===== config.mk =====
export PLATFORM = ihp-sg13g2
export DESIGN_NAME = uart_vctr_rx
export DESIGN_NICKNAME = d
export VERILOG_FILES = /design/src/rtl/uart_vctr_rx.sv
export SDC_FILE = /design/constraint.sdc
export NUM_CORES = 1
export LEC_CHECK = 0
export BUFFER_PORTS_ARGS = -buffer_cell sg13g2_buf_2
export CAP_MARGIN = 20
export CORE_UTILIZATION = 60
export DETAILED_ROUTE_END_ITERATION = 6
export PLACE_DENSITY = 0.83
export SLEW_MARGIN = 10
export SYNTH_ARGS = -nofsm -noshare
export SYNTH_HDL_FRONTEND = slang
export SYNTH_SLANG_ARGS = --single-unit

===== constraint.sdc =====
create_clock -name clock -period 7 [get_ports clock]
set_input_delay 0.35 -clock clock [delete_from_list [all_inputs] [get_ports clock]]
set_output_delay 0.35 -clock clock [all_outputs]
set_load 0.005 [all_outputs]

===== src/rtl/uart_vctr_rx.sv =====
// uart_vctr_rx: UART receiver feeding a framed vector assembler.
//
// A frame is a header byte 0xA<ch> (ch < NUM_CH) followed by VEC_BYTES data
// bytes; the first data byte lands in the MSBs of vec_data. With the macro
// UART_VCTR_CHKSUM_EN defined, a trailing XOR checksum byte (header ^ data)
// is also required, and a mismatch pulses err_chk.
//
// Ports:
//   clock, rst      sole rising-edge clock, asynchronous active-high reset
//   rx              raw asynchronous UART line (idle high)
//   rx_data         last byte received with a good stop bit
//   rx_byte_valid   one-cycle pulse per accepted byte
//   vec_data/vec_ch assembled vector and its channel, stable while vec_valid
//   vec_valid/vec_ready  output handshake
//   err_frame/err_hdr/err_ovr/err_tmo/err_chk  one-cycle error pulses
module uart_vctr_rx #(
  parameter int CLKS_PER_BIT = 434,
  parameter int VEC_BYTES    = 4,
  parameter int NUM_CH       = 2,
  parameter int TIMEOUT_BITS = 32
) (
  input  logic                   clock,
  input  logic                   rst,
  input  logic                   rx,
  output logic [7:0]             rx_data,
  output logic                   rx_byte_valid,
  output logic [8*VEC_BYTES-1:0] vec_data,
  output logic [3:0]             vec_ch,
  output logic                   vec_valid,
  input  logic                   vec_ready,
  output logic                   err_frame,
  output logic                   err_hdr,
  output logic                   err_ovr,
  output logic                   err_tmo,
  output logic                   err_chk
);

  localparam int CW = $clog2(CLKS_PER_BIT);
  localparam int VW = 8 * VEC_BYTES;
  localparam int TW = $clog2(TIMEOUT_BITS + 2) + 1;
  localparam logic [CW-1:0] CNT_LAST = CW'(CLKS_PER_BIT - 1);
  localparam logic [CW-1:0] CNT_HALF = CW'(CLKS_PER_BIT / 2 - 1);

  // Line synchroniser; rx_prev gives the edge detector its history.
  logic rx_meta, rx_s, rx_prev;

  always_ff @(posedge clock or posedge rst) begin
    if (rst) begin
      rx_meta <= 1'b1;
      rx_s    <= 1'b1;
      rx_prev <= 1'b1;
    end else begin
      rx_meta <= rx;
      rx_s    <= rx_meta;
      rx_prev <= rx_s;
    end
  end

  // ---------------- byte receiver ----------------
  typedef enum logic [2:0] {U_IDLE, U_START, U_BITS, U_STOP, U_WAIT} u_state_t;
  u_state_t u_state, u_next;
  logic [CW-1:0] clk_cnt;
  logic [2:0]    bit_idx;
  logic [7:0]    shift;
  logic          cnt_clr, bit_take, stop_ok, stop_bad;

  always_comb begin
    u_next   = u_state;
    cnt_clr  = 1'b0;
    bit_take = 1'b0;
    stop_ok  = 1'b0;
    stop_bad = 1'b0;
    case (u_state)
      U_IDLE: begin
        cnt_clr = 1'b1;
        if (rx_prev && !rx_s) u_next = U_START;
      end
      U_START: begin
        if (clk_cnt == CNT_HALF) begin
          cnt_clr = 1'b1;
          u_next  = rx_s ? U_IDLE : U_BITS;
        end
      end
      U_BITS: begin
        if (clk_cnt == CNT_LAST) begin
          cnt_clr  = 1'b1;
          bit_take = 1'b1;
          if (bit_idx == 3'd7) u_next = U_STOP;
        end
      end
      U_STOP: begin
        if (clk_cnt == CNT_LAST) begin
          cnt_clr = 1'b1;
          if (rx_s) begin
            stop_ok = 1'b1;
            u_next  = U_IDLE;
          end else begin
            stop_bad = 1'b1;
            u_next   = U_WAIT;
          end
        end
      end
      U_WAIT: begin
        cnt_clr = 1'b1;
        if (rx_s) u_next = U_IDLE;
      end
      default: u_next = U_IDLE;
    endcase
  end

  always_ff @(posedge clock or posedge rst) begin
    if (rst) begin
      u_state       <= U_IDLE;
      clk_cnt       <= '0;
      bit_idx       <= '0;
      shift         <= '0;
      rx_data       <= '0;
      rx_byte_valid <= 1'b0;
      err_frame     <= 1'b0;
    end else begin
      u_state <= u_next;
      clk_cnt <= cnt_clr ? '0 : clk_cnt + 1'b1;
      if (u_state == U_IDLE) begin
        bit_idx <= '0;
      end else if (bit_take) begin
        bit_idx <= bit_idx + 1'b1;
        shift   <= {rx_s, shift[7:1]};
      end
      rx_byte_valid <= stop_ok;
      err_frame     <= stop_bad;
      if (stop_ok) rx_data <= shift;
    end
  end

  // ---------------- frame assembler ----------------
`ifdef UART_VCTR_CHKSUM_EN
  typedef enum logic [1:0] {F_HDR, F_DATA, F_CHK, F_PUSH} f_state_t;
`else
  typedef enum logic [1:0] {F_HDR, F_DATA, F_PUSH} f_state_t;
`endif
  f_state_t f_state, f_next;
  logic [4:0]    byte_cnt;
  logic [3:0]    ch_q;
  logic [VW-1:0] vec_sh, vec_shift_in;
  logic [CW-1:0] tick_cnt;
  logic [TW-1:0] idle_bits;
  logic          in_frame, tmo_hit, hdr_match;
  logic          hdr_ok, hdr_bad, data_take, push_load, push_ovr, tmo_fire;

  generate
    if (VEC_BYTES == 1) begin : g_shift1
      assign vec_shift_in = rx_data;
    end else begin : g_shiftn
      assign vec_shift_in = {vec_sh[VW-9:0], rx_data};
    end
  endgenerate

  assign hdr_match = (rx_data[7:4] == 4'hA) && ({1'b0, rx_data[3:0]} < 5'(NUM_CH));
  assign tmo_hit   = idle_bits > TW'(TIMEOUT_BITS);

`ifdef UART_VCTR_CHKSUM_EN
  logic [7:0] chk_acc;
  logic       chk_bad;
  assign in_frame = (f_state == F_DATA) || (f_state == F_CHK);
`else
  assign in_frame = (f_state == F_DATA);
  assign err_chk  = 1'b0;
`endif

  always_comb begin
    f_next    = f_state;
    hdr_ok    = 1'b0;
    hdr_bad   = 1'b0;
    data_take = 1'b0;
    push_load = 1'b0;
    push_ovr  = 1'b0;
    tmo_fire  = 1'b0;
`ifdef UART_VCTR_CHKSUM_EN
    chk_bad   = 1'b0;
`endif
    case (f_state)
      F_HDR: begin
        if (rx_byte_valid) begin
          if (hdr_match) begin
            hdr_ok = 1'b1;
            f_next = F_DATA;
          end else begin
            hdr_bad = 1'b1;
          end
        end
      end
      F_DATA: begin
        if (err_frame) begin
          f_next = F_HDR;
        end else if (tmo_hit) begin
          tmo_fire = 1'b1;
          f_next   = F_HDR;
        end else if (rx_byte_valid) begin
          data_take = 1'b1;
          if (byte_cnt == 5'(VEC_BYTES - 1)) begin
`ifdef UART_VCTR_CHKSUM_EN
            f_next = F_CHK;
`else
            f_next = F_PUSH;
`endif
          end
        end
      end
`ifdef UART_VCTR_CHKSUM_EN
      F_CHK: begin
        if (err_frame) begin
          f_next = F_HDR;
        end else if (tmo_hit) begin
          tmo_fire = 1'b1;
          f_next   = F_HDR;
        end else if (rx_byte_valid) begin
          if (rx_data == chk_acc) begin
            f_next = F_PUSH;
          end else begin
            chk_bad = 1'b1;
            f_next  = F_HDR;
          end
        end
      end
`endif
      F_PUSH: begin
        // A same-cycle handshake frees the output register for this frame.
        if (!vec_valid || vec_ready) push_load = 1'b1;
        else                         push_ovr  = 1'b1;
        f_next = F_HDR;
      end
      default: f_next = F_HDR;
    endcase
  end

  always_ff @(posedge clock or posedge rst) begin
    if (rst) begin
      f_state   <= F_HDR;
      byte_cnt  <= '0;
      ch_q      <= '0;
      vec_sh    <= '0;
      tick_cnt  <= '0;
      idle_bits <= '0;
      vec_data  <= '0;
      vec_ch    <= '0;
      vec_valid <= 1'b0;
      err_hdr   <= 1'b0;
      err_ovr   <= 1'b0;
      err_tmo   <= 1'b0;
    end else begin
      f_state <= f_next;
      err_hdr <= hdr_bad;
      err_ovr <= push_ovr;
      err_tmo <= tmo_fire;

      if (hdr_ok) begin
        ch_q     <= rx_data[3:0];
        byte_cnt <= '0;
      end else if (data_take) begin
        byte_cnt <= byte_cnt + 1'b1;
      end
      if (data_take) vec_sh <= vec_shift_in;

      // Inter-byte timer: whole bit periods since the last accepted byte.
      if (!in_frame || rx_byte_valid) begin
        tick_cnt  <= '0;
        idle_bits <= '0;
      end else if (tick_cnt == CNT_LAST) begin
        tick_cnt  <= '0;
        idle_bits <= idle_bits + 1'b1;
      end else begin
        tick_cnt <= tick_cnt + 1'b1;
      end

      if (push_load) begin
        vec_data  <= vec_sh;
        vec_ch    <= ch_q;
        vec_valid <= 1'b1;
      end else if (vec_valid && vec_ready) begin
        vec_valid <= 1'b0;
      end
    end
  end

`ifdef UART_VCTR_CHKSUM_EN
  always_ff @(posedge clock or posedge rst) begin
    if (rst) begin
      chk_acc <= '0;
      err_chk <= 1'b0;
    end else begin
      err_chk <= chk_bad;
      if (hdr_ok)         chk_acc <= rx_data;
      else if (data_take) chk_acc <= chk_acc ^ rx_data;
    end
  end
`endif

endmodule

* Yosys cells after proc, flatten, opt, wreduce, memory -nomap -nowiden
Cells that the tools add are included.
** Word-level totals
- Register bits :: 135
- Input bits :: 4
- Output and inout port bits :: 51
- Word-level logic and storage cells :: 125
** Cells by class
- $add $sub $neg :: 5
- Order comparisons :: 2
- Equal/unequal tests :: 22
- Multiplexer cells :: 54
- Bitwise operators :: 1
- Reductions and logical operators :: 19
** Operator list (number)
- $mux 1 :: 28
- $mux 3 :: 9
- $mux 9 :: 3
- $add 9x1->9 const B :: 2
- $eq 9x9->1 const B :: 2
- $ne 2x2->1 const B :: 8
- $pmux 3 s5 :: 1
- $mux 2 :: 7
- $mux 7 :: 2
- $mux 5 :: 2
- $eq 9x8->1 const B :: 1
- $reduce_bool 2->1 :: 4
- $add 7x1->7 const B :: 1
- $gt 7x6->1 const B :: 1
- $eq 3x2->1 const B :: 2
- $eq 3x3->1 const B :: 2
- $reduce_and 6->1 :: 1
- $add 5x1->5 const B :: 1
- $eq 5x2->1 const B :: 1
- $eq 4x4->1 const B :: 1
- $lt 4x2->1 const B :: 1
- $ne 4x2->1 const B :: 1
- $ne 4x3->1 const B :: 1
- $pmux 2 s2 :: 1
- 14 further kinds :: 20

* Depth between registers and ports, before layout
Gate-level depths: netlist of run 1.
- Depth in word-level cells :: 6
- Gate-level depth with buffers :: 6
- Mapped depth without buffers :: 4

* Worst setup path after synthesis of run 1
No wires, ideal clock.
- Kind :: input to register
- Start :: input port vec_ready
- End :: register vec_data[0]
- Setup time :: 122 ps
- Arrival :: 984 ps
- Data required time :: 6878 ps
- Slack :: 5894 ps
- Stages on the path :: 5
- Buffers on the path :: 2
- Cell sequence :: nand2b_1 -> nor2b_1 -> buf_2 -> buf_2 -> mux2_1
** Between the ends
- Cells in the longest elaborated chain, start to end :: 3
** RTL lines
- start, declared :: RTL line 30 : input logic vec_ready,
- $logic_or 1x1->1 :: RTL line 228 : if (!vec_valid || vec_ready) push_load = 1'b1;
- $mux 1 :: RTL line 228
- $mux 1 :: RTL line 181 : case (f_state)
- end signal, assigned :: RTL line 276 : vec_data <= vec_sh;
- end, declared :: RTL line 27 : output logic [8*VEC_BYTES-1:0] vec_data,
Every way passes these cells.
A chain may end at the register's enable or synchronous reset.

* Final worst setup path of run 1
- Start :: register idle_bits[0]
- End :: register vec_sh[31]
** Between the ends
- Cells in the longest elaborated chain, start to end :: 4
** RTL lines
- start, declared :: RTL line 146 : logic [TW-1:0] idle_bits;
- start signal, assigned :: RTL line 270 : idle_bits <= idle_bits + 1'b1;
- $gt 7x6->1 :: RTL line 159 : assign tmo_hit = idle_bits > TW'(TIMEOUT_BITS);
- $mux 1 :: RTL line 195 : end else if (tmo_hit) begin
- $mux 1 :: RTL line 193 : if (err_frame) begin
- $mux 1 :: RTL line 181
- end signal, assigned :: RTL line 262 : if (data_take) vec_sh <= vec_shift_in;
- end, declared :: RTL line 144 : logic [VW-1:0] vec_sh, vec_shift_in;
Every way passes these cells.

==> impl_metrics.toml, run 1 <==
[outcome]
violations = "max-fanout violations"
outcome = "finished with violations"

[min_path]
hold_path_class = "input port to flip-flop"
min_path_cells = 2

[clock_network]
cts_tree = "done"
clk_path_buf_depth = 3
htreeDepth = 5
clk_latency_ps = 440
clkTransAtPathRegs_ps = 40
cts.sinks = 135
post_cts_resized = 0
root_buffer = "buf_4"
cts_buffers = 49
cts_hold_buffers = 0
post-cts-setup-buffers = 0

[critical_path]
r2r.worst_path.cells = 6
start_kind = "flip-flop"
endpoint_kind = "flip-flop"
path_class = "flip-flop to flip-flop"
cp_max_fo = 8
timing.reg2reg.setup_slack_ps = 5410
arrival_ps = 1900
required_ps = 7310

[global_routing]
grt_max_degree = 17
grt_use_total = 0.0768
grt-ovfl-total = 0
grt_pass1_vias = 3883
antenna_found_initial = 0
grt_pass1_wl_mm = 25.0

[logic_synthesis]
avgSynthCellArea_um2 = 23.6
yosysUniqueCellTypes = 35
synth-seq-cells = 135
synth_nets = 447
syn-cell-area_um2 = 10500
synthCells = 443
synth_warnings = 1
synth_flop_cell = "dfrbpq_1"
synth_seq_area_share = 0.631

[routing]
totalWireLength_mm = 15.1
via_per_inst = 6.31
first_pass_iters = 4
drtIter0Drc = 229
avgRoutedWirePerCell_um = 26.6
antenna_left = 0
vias = 3580
drc = 0

[sta]
final-hold-violation-count = 0
setup_viol = 0
skew_ps = 17.0
fanout_violations = 1
drv_slew = 0
fmax_mhz = 628
rsz0062_at_grt = "false"
tightest_slew_ps = 375
fin_tns_setup_ps = 0
min_period_ps = 1590
finalCritPeriodShare = 0.227
relSlewSlack = 0.850

[power_and_ir_drop]
p_leak_nw = 399
ir_drop_mv = 1.41
p_total_mw = 1.69
p_per_area_nw_per_um2 = 143

[floorplanning]
initial_utilization = 0.620
ioPinCount = 55
n_tap_cell = 0
die_x_um = 167
die_y_um = 167
std_cell_rows = 34
die-area_um2 = 27900
core_area_um2 = 16900

[finish]
syn2layout_area_growth_pct = 13.0
antenna_cells = 0
nets = 566
multi_input_area_um2 = 3470
register_area_um2 = 6610
fillers = 696
drive_gt1_frac = 0.196

[placed_design]
post-dp-hpwl_mm = 10.4
place_congestion = 0.489
port_buffers = 53

[flow_run]
drv_cap = 0
==> where the power goes <==
group          internal, mW  switching, mW  total (mW)
clock network         0.342          0.218       0.561
logic                0.0224         0.0274      0.0498
registers              1.07         0.0163        1.08
total                  1.43          0.262        1.69
==> flip-flops by register name, summed over array words and instances, names as in the netlist, 2 cells and up <==
name and count:
vec_sh 32, idle_bits 7, vec_ch 4, ch_q 4, u_state 3, bit_idx 3
clk_cnt 9, vec_data 32, rx_data 8, byte_cnt 5, shift 8, f_state 2
tick_cnt 9
==> stage by stage <==
step / instance area [um2] / cells / hold WS, ps / util / setup WS [ps]
4_1_cts: 11800 / 567 / 16.5 / 0.700 / 5400
3_3_place_gp: 10900 / 511 / 184 / 0.647 / 5270
6_report: 11800 / 567 / 31.4 / 0.700 / 5410
2_1_floorplan: 10500 / 443 / 184 / - / 4140
5_1_grt: 11800 / 567 / 4.44 / 0.700 / 5280
3_5_place_dp: 10900 / 511 / 189 / 0.647 / 5220
==> Yosys cell counts (2+ instances only) <==
master      n  area, um2
nand3_1     9       81.6
and2_1     10       90.7
nand3b_1    2       25.4
buf_4       3       43.5
nor4_1      3       32.7
nor2_1     28        203
mux2_1     96       1740
nand2b_1    9       81.6
nand4_1    10        109
nand2_1    14        102
buf_8       5        118
a21o_1      3       38.1
nor3_1      9       81.6
o21ai_1     9       81.6
and4_1      3       43.5
nor2b_1     6       54.4
buf_2       9       81.6
a21oi_1    18        163
or4_1       4       58.1
or3_1       5       63.5
nor2b_2     2       25.4
dfrbpq_1  135       6610
buf_1       6       43.5
nor4_2      3       65.3
inv_1      17       92.5
xor2_1     10        145
xnor2_1     6       87.1
or2_1       2       18.1
==> layout make-up <==
class	count	share of cell area
inverter	17	0.00782
multi-input combinational	267	0.293
timing repair buffer	91	0.0639
clock buffer	49	0.0723
sequential	135	0.559
tie	1	0.000613
clock inverter	7	0.00322
==> metal layers <==
metal | track usage | wire length (um)
Metal2 | 0.205 | 8570
Metal3 | 0.114 | 6330
Metal4 | 0 | 200
Metal5 | 0 | 0
==> path summary, 6_finish.rpt <==
check,start,to
setup / recovery,idle_bits[0]$_DFFE_PP0P_,vec_sh[31]$_DFFE_PP0P_
hold / removal,rx,rx_meta$_DFF_PP1_
setup reg to reg,idle_bits[0]$_DFFE_PP0P_,vec_sh[31]$_DFFE_PP0P_
hold reg to reg,rx_meta$_DFF_PP1_,rx_s$_DFF_PP1_
max in group asynchronous,rst,vec_data[20]$_DFFE_PP0P_
min in group asynchronous,rst,rx_meta$_DFF_PP1_
==> critical path: stages (launching register included) <==
cell	delay [ps]
dfrbpq_1	230
nor4_2	170
a21oi_2	130
nor3_2	240
buf_1	240
buf_1	250
mux2_1	210
==> cells in the final DEF, fill, tap and decap left out, types with 6 or more instances in the layout <==
cell type    n
buf_2       53
nor3_1       9
xnor2_1      6
and2_1      10
mux2_1      96
nand3_1      9
a21oi_1     18
nand2b_1     9
buf_1       38
xor2_1      10
nand4_1     10
inv_1       24
buf_8       16
nand2_1     14
nor2_1      28
buf_4       33
dfrbpq_1   135
o21ai_1      9
nor2b_1      6
==> cells by family after synthesis <==
group / synth area share
DFF: 0.631
buffers and inverters: 0.0362
other: 0.000693
and+or+nand+nor: 0.113
xor gates and xnor gates: 0.0222
muxes: 0.166
AOI/OAI and AO/OA: 0.0298
Power figures use the tool's default switching activity.
==> run 2, diff against run 1 <==
--- a/config.mk
+++ b/config.mk
@@ -5,11 +5,12 @@
 export SDC_FILE = /design/constraint.sdc
 export NUM_CORES = 1
 export LEC_CHECK = 0
+export ABC_AREA = 1
 export BUFFER_PORTS_ARGS = -buffer_cell sg13g2_buf_2
 export CAP_MARGIN = 20
-export CORE_UTILIZATION = 60
+export CORE_UTILIZATION = 53
 export DETAILED_ROUTE_END_ITERATION = 6
-export PLACE_DENSITY = 0.83
+export PLACE_DENSITY = 0.77
 export SLEW_MARGIN = 10
 export SYNTH_ARGS = -nofsm -noshare
 export SYNTH_HDL_FRONTEND = slang
==> constraint.sdc (replaced) <==
create_clock -name clock -period 1.3 [get_ports clock]
set_input_delay 0.065 -clock clock [delete_from_list [all_inputs] [get_ports clock]]
set_output_delay 0.065 -clock clock [all_outputs]
set_load 0.005 [all_outputs]
==> run 2 against run 1 <==
Against the previous run: fmax up 25%; the flow still finishes with violations (max-fanout violations); sequential power rose to 5.4 times the previous value; combinational power rose to 8.4 times the previous value; power rose to 6.8 times the previous value; final cell count up 35%; critical path type unchanged; synthesized cell count up 39%; utilization down 4.6 points; final area up 9.5%; flip-flop and latch count unchanged; synthesized area up 2.3%; largest cell class unchanged; count of clock-buffer cells in the layout unchanged; via count up 28%.
==> impl_metrics.toml, run 2 <==
[sta]
min_period_ps = 1270
finalCritPeriodShare = 0.977
relSlewSlack = 0.895
setup_viol = 0
timing.final.ws_setup_ps = 29.9
tightest_slew_ps = 264
skew_ps = 13.6
fmax_mhz = 787
drv_slew = 0
fanout_violations = 1
rsz0062_at_grt = "true"
final-hold-violation-count = 0

[power_and_ir_drop]
p_switching_mw = 1.89
p_clk_frac = 0.454
p_leak_nw = 528
swShare = 0.165
seq_power_share = 0.510
ir_drop_mv = 15.0
p_per_area_nw_per_um2 = 883
internal_power_mw = 9.56
combPwrFrac = 0.036

[logic_synthesis]
synth_nets = 619
synth.area.top_cells = "dfrbpq_1 (62%), nand2_1 (8.8%), o21ai_1 (7.6%)"
synth_common_cells = "dfrbpq_1 (135), nand2_1 (130), o21ai_1 (90)"
yosys.area.top_type = "dfrbpq_1"
avgSynthCellArea_um2 = 17.4
synthCells = 615
yosysUniqueCellTypes = 28
yosysMostFrequentCell = "dfrbpq_1"
syn-cell-area_um2 = 10700
synth-seq-cells = 135
synth_flop_cell = "dfrbpq_1"
synth_warnings = 1
synth_seq_area_share = 0.618
yosysTopAreaCellShare = 0.618

[critical_path]
r2r.worst_path.cells = 10
cp_max_fo = 8
arrival_ps = 1510
reg2reg_to = "vec_sh[25]$_DFFE_PP0P_"
endpoint_kind = "flip-flop"
path_class = "flip-flop to flip-flop"
timing.reg2reg.setup_slack_ps = 30
cpPeakStageDelay_ps = 200
worstPathCellList = "nor2_2, nand3_1, nand2_1, nand3_1, nor2_2, buf_2, buf_8, buf_8, nand2_1, o21ai_1"
slowest_stage = "dfrbpq_2"
required_ps = 1540
r2r_start = "idle_bits[1]$_DFFE_PP0P_"
start_kind = "flip-flop"

[finish]
nets = 766
antenna_cells = 0
fillers = 912
postLayoutCoreUtil = 0.655
mostFrequentLayoutCell = "dfrbpq_1"
syn2layout_area_growth_pct = 21.1
final_cell_mix = "dfrbpq_1 (132), nand2_1 (130), o21ai_1 (90)"
top_regs = "vec_data: 32 flops, vec_sh: 32 flops"
drive_gt1_frac = 0.186

[placed_design]
post-dp-hpwl_mm = 12.5
place_ws_ps = -3.06
port_buffers = 53
place_congestion = 0.503

[floorplanning]
die-area_um2 = 31400
die_y_um = 177
ioPinCount = 55
core_area_um2 = 19800
initial_utilization = 0.541
std_cell_rows = 37
die_x_um = 177
n_tap_cell = 0

[clock_network]
cts_buffers = 49
clk_latency_ps = 370
clk_path_buf_depth = 3
root_buffer = "buf_8"
cts_tree = "done"
htreeDepth = 5
clkTransAtPathRegs_ps = 30
cts.sinks = 135

[routing]
drt-metal2-wl_mm = 10.3
antenna_left = 0
drtIter0Drc = 287
wl_metal3_mm = 7.56
vias = 4599
first_pass_iters = 4
totalWireLength_mm = 18.5
drc = 0
wl_metal4_um = 641
avgRoutedWirePerCell_um = 24.2
via_per_inst = 6.00

[outcome]
outcome = "finished with violations"
violations = "max-fanout violations"

[min_path]
hold_path_class = "input port to flip-flop"
worst_hold_path.endpoint = "rx_meta$_DFF_PP1_"
min_path_cells = 3
holdCritStartpoint = "rx"

[global_routing]
grt_max_degree = 17
grt_use_total = 0.0798
grt_pass1_vias = 4653
grt-ovfl-total = 0
grt_pass1_wl_mm = 29.2
antenna_found_initial = 0

[flow_run]
drv_cap = 0
==> run 2: changes by cell type after synthesis, sizes merged, moves of 17 or more <==
| cell | change |
|---|---|
| inv | +65 |
| o21ai | +81 |
| nand3 | +27 |
| mux2 | -94 |
| nand2 | +119 |
| nor3 | +17 |
| nor2 | +17 |
==> run 2: worst max-delay path by stage <==
stage / end / slack [ps] / startpoint / cells after the start
detailed placement: vec_sh[27]$_DFFE_PP0P_ / -3 / idle_bits[2]$_DFFE_PP0P_ / 9
global placement: vec_sh[12]$_DFFE_PP0P_ / 140 / idle_bits[2]$_DFFE_PP0P_ / 9
finish: vec_sh[25]$_DFFE_PP0P_ / 30 / idle_bits[1]$_DFFE_PP0P_ / 10
global route: vec_sh[10]$_DFFE_PP0P_ / -50 / idle_bits[1]$_DFFE_PP0P_ / 9
floorplan: vec_sh[0]$_DFFE_PP0P_ / 320 / idle_bits[2]$_DFFE_PP0P_ / 9
CTS: vec_sh[3]$_DFFE_PP0P_ / 10 / idle_bits[2]$_DFFE_PP0P_ / 9
==> run 2: kinds of logic after synthesis <==
group	after synthesis	share of synthesized area
other	1	0.000678
multiplexers	2	0.00339
XOR/XNOR	9	0.0122
AND/OR/NAND/NOR	259	0.196
AO/OA/AOI/OAI	102	0.0871
flip-flops	135	0.618
buffers and inverters	107	0.0830
==> run 2: what timing repair did <==
item                       4_1_cts  5_1_grt
setup buffers                    1        5
setup endpoints to repair        2       26
pin swaps                        0        3
gates resized for setup          0       18
hold buffers                     3        0
hold endpoints to repair         6        0
==> run 2: metal layers <==
layer	up-vias	GRT usage	share of wire
Metal5	-	0	0
Metal2	2108	0.208	0.56
Metal4	0	0.00173	0.035
Metal3	117	0.120	0.41
Metal1	2374	-	-
==> run 2: layout make-up <==
class	count	area, um2	area share
Clock inverter	7	38.1	0.00294
Multi-Input combinational cell	372	3200	0.247
Timing Repair Buffer	121	1140	0.0880
Inverter	82	457	0.0353
Tie cell	1	7.26	0.000560
Sequential cell	135	6620	0.510
Clock buffer	49	1500	0.116
==> run 2: worst max-delay path: cells and delay by family, from the launching register on <==
family / cells / cell delay (ps)
AO/OA/AOI/OAI: 1 / 50
buffers and inverters: 3 / 310
flip-flops: 1 / 200
AND/OR/NAND/NOR: 6 / 590
==> run 2: power by group through the flow <==
| stage | Combinational (mW) | Sequential (mW) | Clock (mW) |
|---|---|---|---|
| final | 0.416 | 5.83 | 5.19 |
| after global routing | 0.468 | 5.84 | 5.43 |
| after CTS | 0.413 | 5.83 | 5.22 |
| after detailed placement | 0.399 | 5.88 | 0 |
| after global placement | 0.373 | 5.87 | 0 |
| after floorplan | 0.327 | 5.85 | 0 |
==> run 2: stage by stage <==
step           total power, mW  cells  hold WS [ps]  cell area [um2]  TNS (ps)
2_1_floorplan             6.18    615           116            10700         0
3_3_place_gp              6.24    702           178            11200         0
3_5_place_dp              6.27    702           178            11200     -3.06
4_1_cts                   11.5    762           154            12800         0
5_1_grt                   11.7    767           164            13000      -268
6_report                  11.4    767           172            13000         0
==> run 3, diff against run 2 <==
--- a/config.mk
+++ b/config.mk
@@ -5,12 +5,11 @@
 export SDC_FILE = /design/constraint.sdc
 export NUM_CORES = 1
 export LEC_CHECK = 0
-export ABC_AREA = 1
 export BUFFER_PORTS_ARGS = -buffer_cell sg13g2_buf_2
 export CAP_MARGIN = 20
-export CORE_UTILIZATION = 53
+export CORE_UTILIZATION = 52
 export DETAILED_ROUTE_END_ITERATION = 6
-export PLACE_DENSITY = 0.77
+export PLACE_DENSITY = 0.76
 export SLEW_MARGIN = 10
 export SYNTH_ARGS = -nofsm -noshare
 export SYNTH_HDL_FRONTEND = slang
==> run 3 against run 2 <==
Against the previous run: the flow still finishes with violations (max-fanout violations); via count fell by 21%; combinational power shrank 28%; setup slack gained 81 ps; hold slack got worse by 140 ps; register-to-register slack better by 80 ps; flip-flop and latch count unchanged; global-route usage fell by 0.74 points; die area shrank 0.26%; final cell count decreased by 23%; critical path type unchanged; largest power group unchanged; highest routed layer unchanged.
==> impl_metrics.toml, run 3 (synthesis results as in run 1) <==
[sta]
drv_slew = 0
fmax_mhz = 841
timing.final.ws_setup_ps = 111
fanout_violations = 1
rsz0062_at_grt = "false"
tightest_slew_ps = 315
relSlewSlack = 0.874
fin_tns_setup_ps = 0
finalCritPeriodShare = 0.915
skew_ps = 19.0
final-hold-violation-count = 0
setup_viol = 0
min_period_ps = 1190
holdWs_ps = 33.1

[critical_path]
endpoint_kind = "flip-flop"
cp_max_fo = 8
slowest_stage = "dfrbpq_1"
required_ps = 1550
cpPeakStageDelay_ps = 210
worstPathCellList = "nor4_2, a21oi_2, nor3_2, buf_8, buf_2, mux2_1"
start_kind = "flip-flop"
arrival_ps = 1430
path_class = "flip-flop to flip-flop"

[floorplanning]
die_x_um = 177
ioPinCount = 55
core_area_um2 = 19800
initial_utilization = 0.529
die_y_um = 177
std_cell_rows = 37
n_tap_cell = 0
die-area_um2 = 31300

[global_routing]
grt-ovfl-total = 0
grt_pass1_vias = 3920
grt_pass1_wl_mm = 26.2
grt_max_degree = 17
grt_use_total = 0.0724
antenna_found_initial = 0

[routing]
antenna_left = 0
totalWireLength_mm = 16.2
first_pass_iters = 4
drc = 0
wl_metal4_um = 136
avgRoutedWirePerCell_um = 27.6
wl_metal3_mm = 7.01
drt-metal2-wl_mm = 9.09
via_per_inst = 6.21
drtIter0Drc = 130
vias = 3653

[clock_network]
clkTransAtPathRegs_ps = 20
htreeDepth = 5
clk_latency_ps = 370
root_buffer = "buf_8"
cts_buffers = 49
clk_path_buf_depth = 3
cts_tree = "done"
cts.sinks = 135

[outcome]
outcome = "finished with violations"
violations = "max-fanout violations"

[finish]
finalNonFillerCells = 588
fillers = 870
final_cell_area_um2 = 12700
mostFrequentLayoutCell = "dfrbpq_1"
drive_gt1_frac = 0.216
postLayoutCoreUtil = 0.643
register_area_um2 = 6610
syn2layout_area_growth_pct = 21.6
multi_input_area_um2 = 3470
top_regs = "vec_data: 32 flops, vec_sh: 32 flops"
final_cell_mix = "dfrbpq_1 (135), mux2_1 (96), buf_2 (64)"
antenna_cells = 0
nets = 587

[placed_design]
port_buffers = 53
place_congestion = 0.457
place_ws_ps = 85.1
dp_cells = 527
placed_cell_area_um2 = 11100
post-dp-hpwl_mm = 11.5

[power_and_ir_drop]
seq_power_share = 0.517
combPwrFrac = 0.026
p_per_area_nw_per_um2 = 887
swShare = 0.154
p_clk_frac = 0.456
p_switching_mw = 1.74
internal_power_mw = 9.56
p_leak_nw = 547
ir_drop_mv = 6.88
p_total_mw = 11.3

[flow_run]
drv_cap = 0

[min_path]
hold_path_class = "input port to asynchronous set/reset pin"
## run 3: changes by cell type in the layout (fill, tap and decap cells not counted), moves of 6 or more
cell | previous run | this run
nand2_1 | 130 | 14
mux2_1 | 2 | 96
o21ai_1 | 90 | 9
inv_1 | 85 | 23
nand3_1 | 36 | 9
nor3_1 | 23 | 9
nor2_1 | 40 | 28
a21oi_1 | 10 | 18
and2_1 | 2 | 10
nand4_1 | 3 | 10
xor2_1 | 4 | 10
## run 3: timing repair
action | in CTS | in global routing
hold endpoints to repair | 3 | 0
gates resized for setup | 0 | 1
setup endpoints to repair | 0 | 17
hold buffers | 2 | 0
setup buffers | 0 | 3
## run 3: area by class of cell
class / instances / area share
sequential: 135 / 0.519
inverter: 17 / 0.00769
multi-input combinational: 267 / 0.273
tie: 1 / 0.000570
timing repair buffer: 112 / 0.0788
clock buffer: 49 / 0.118
clock inverter: 7 / 0.00299
## run 3: routing by layer
layer	part of all wire	vias up	global-route usage
Metal1	-	1943	-
Metal2	0.56	1678	0.183
Metal3	0.43	32	0.114
Metal4	0.0084	0	0
Metal5	0	-	0
## run 3: worst paths after layout
path,startpoint,endpoint,slack (ps),cells after the start
max,idle_bits[2]$_DFFE_PP0P_,vec_sh[16]$_DFFE_PP0P_,110,6
min,rst,vec_sh[25]$_DFFE_PP0P_,30,3
max reg2reg,idle_bits[2]$_DFFE_PP0P_,vec_sh[16]$_DFFE_PP0P_,110,6
min reg2reg,rx_meta$_DFF_PP1_,rx_s$_DFF_PP1_,190,0
max in group asynchronous,rst,vec_data[8]$_DFFE_PP0P_,810,4
min in group clock,rx,rx_meta$_DFF_PP1_,170,3
## run 3: power groups by stage
| stage | Combinational [mW] | Clock [mW] | Sequential [mW] |
|---|---|---|---|
| after floorplan | 0.228 | 0 | 5.87 |
| after global placement | 0.277 | 0 | 5.89 |
| after detailed placement | 0.296 | 0 | 5.89 |
| after CTS | 0.302 | 5.19 | 5.85 |
| after global routing | 0.333 | 5.41 | 5.86 |
| final | 0.299 | 5.16 | 5.85 |
## run 3: critical path, delay by kind of cell (launching register included)
family                 cells  cell delay [ps]
and+or+nand+nor            2              310
buffers and inverters      2              250
DFF                        1              210
muxes                      1              190
AOI/OAI and AO/OA          1              110
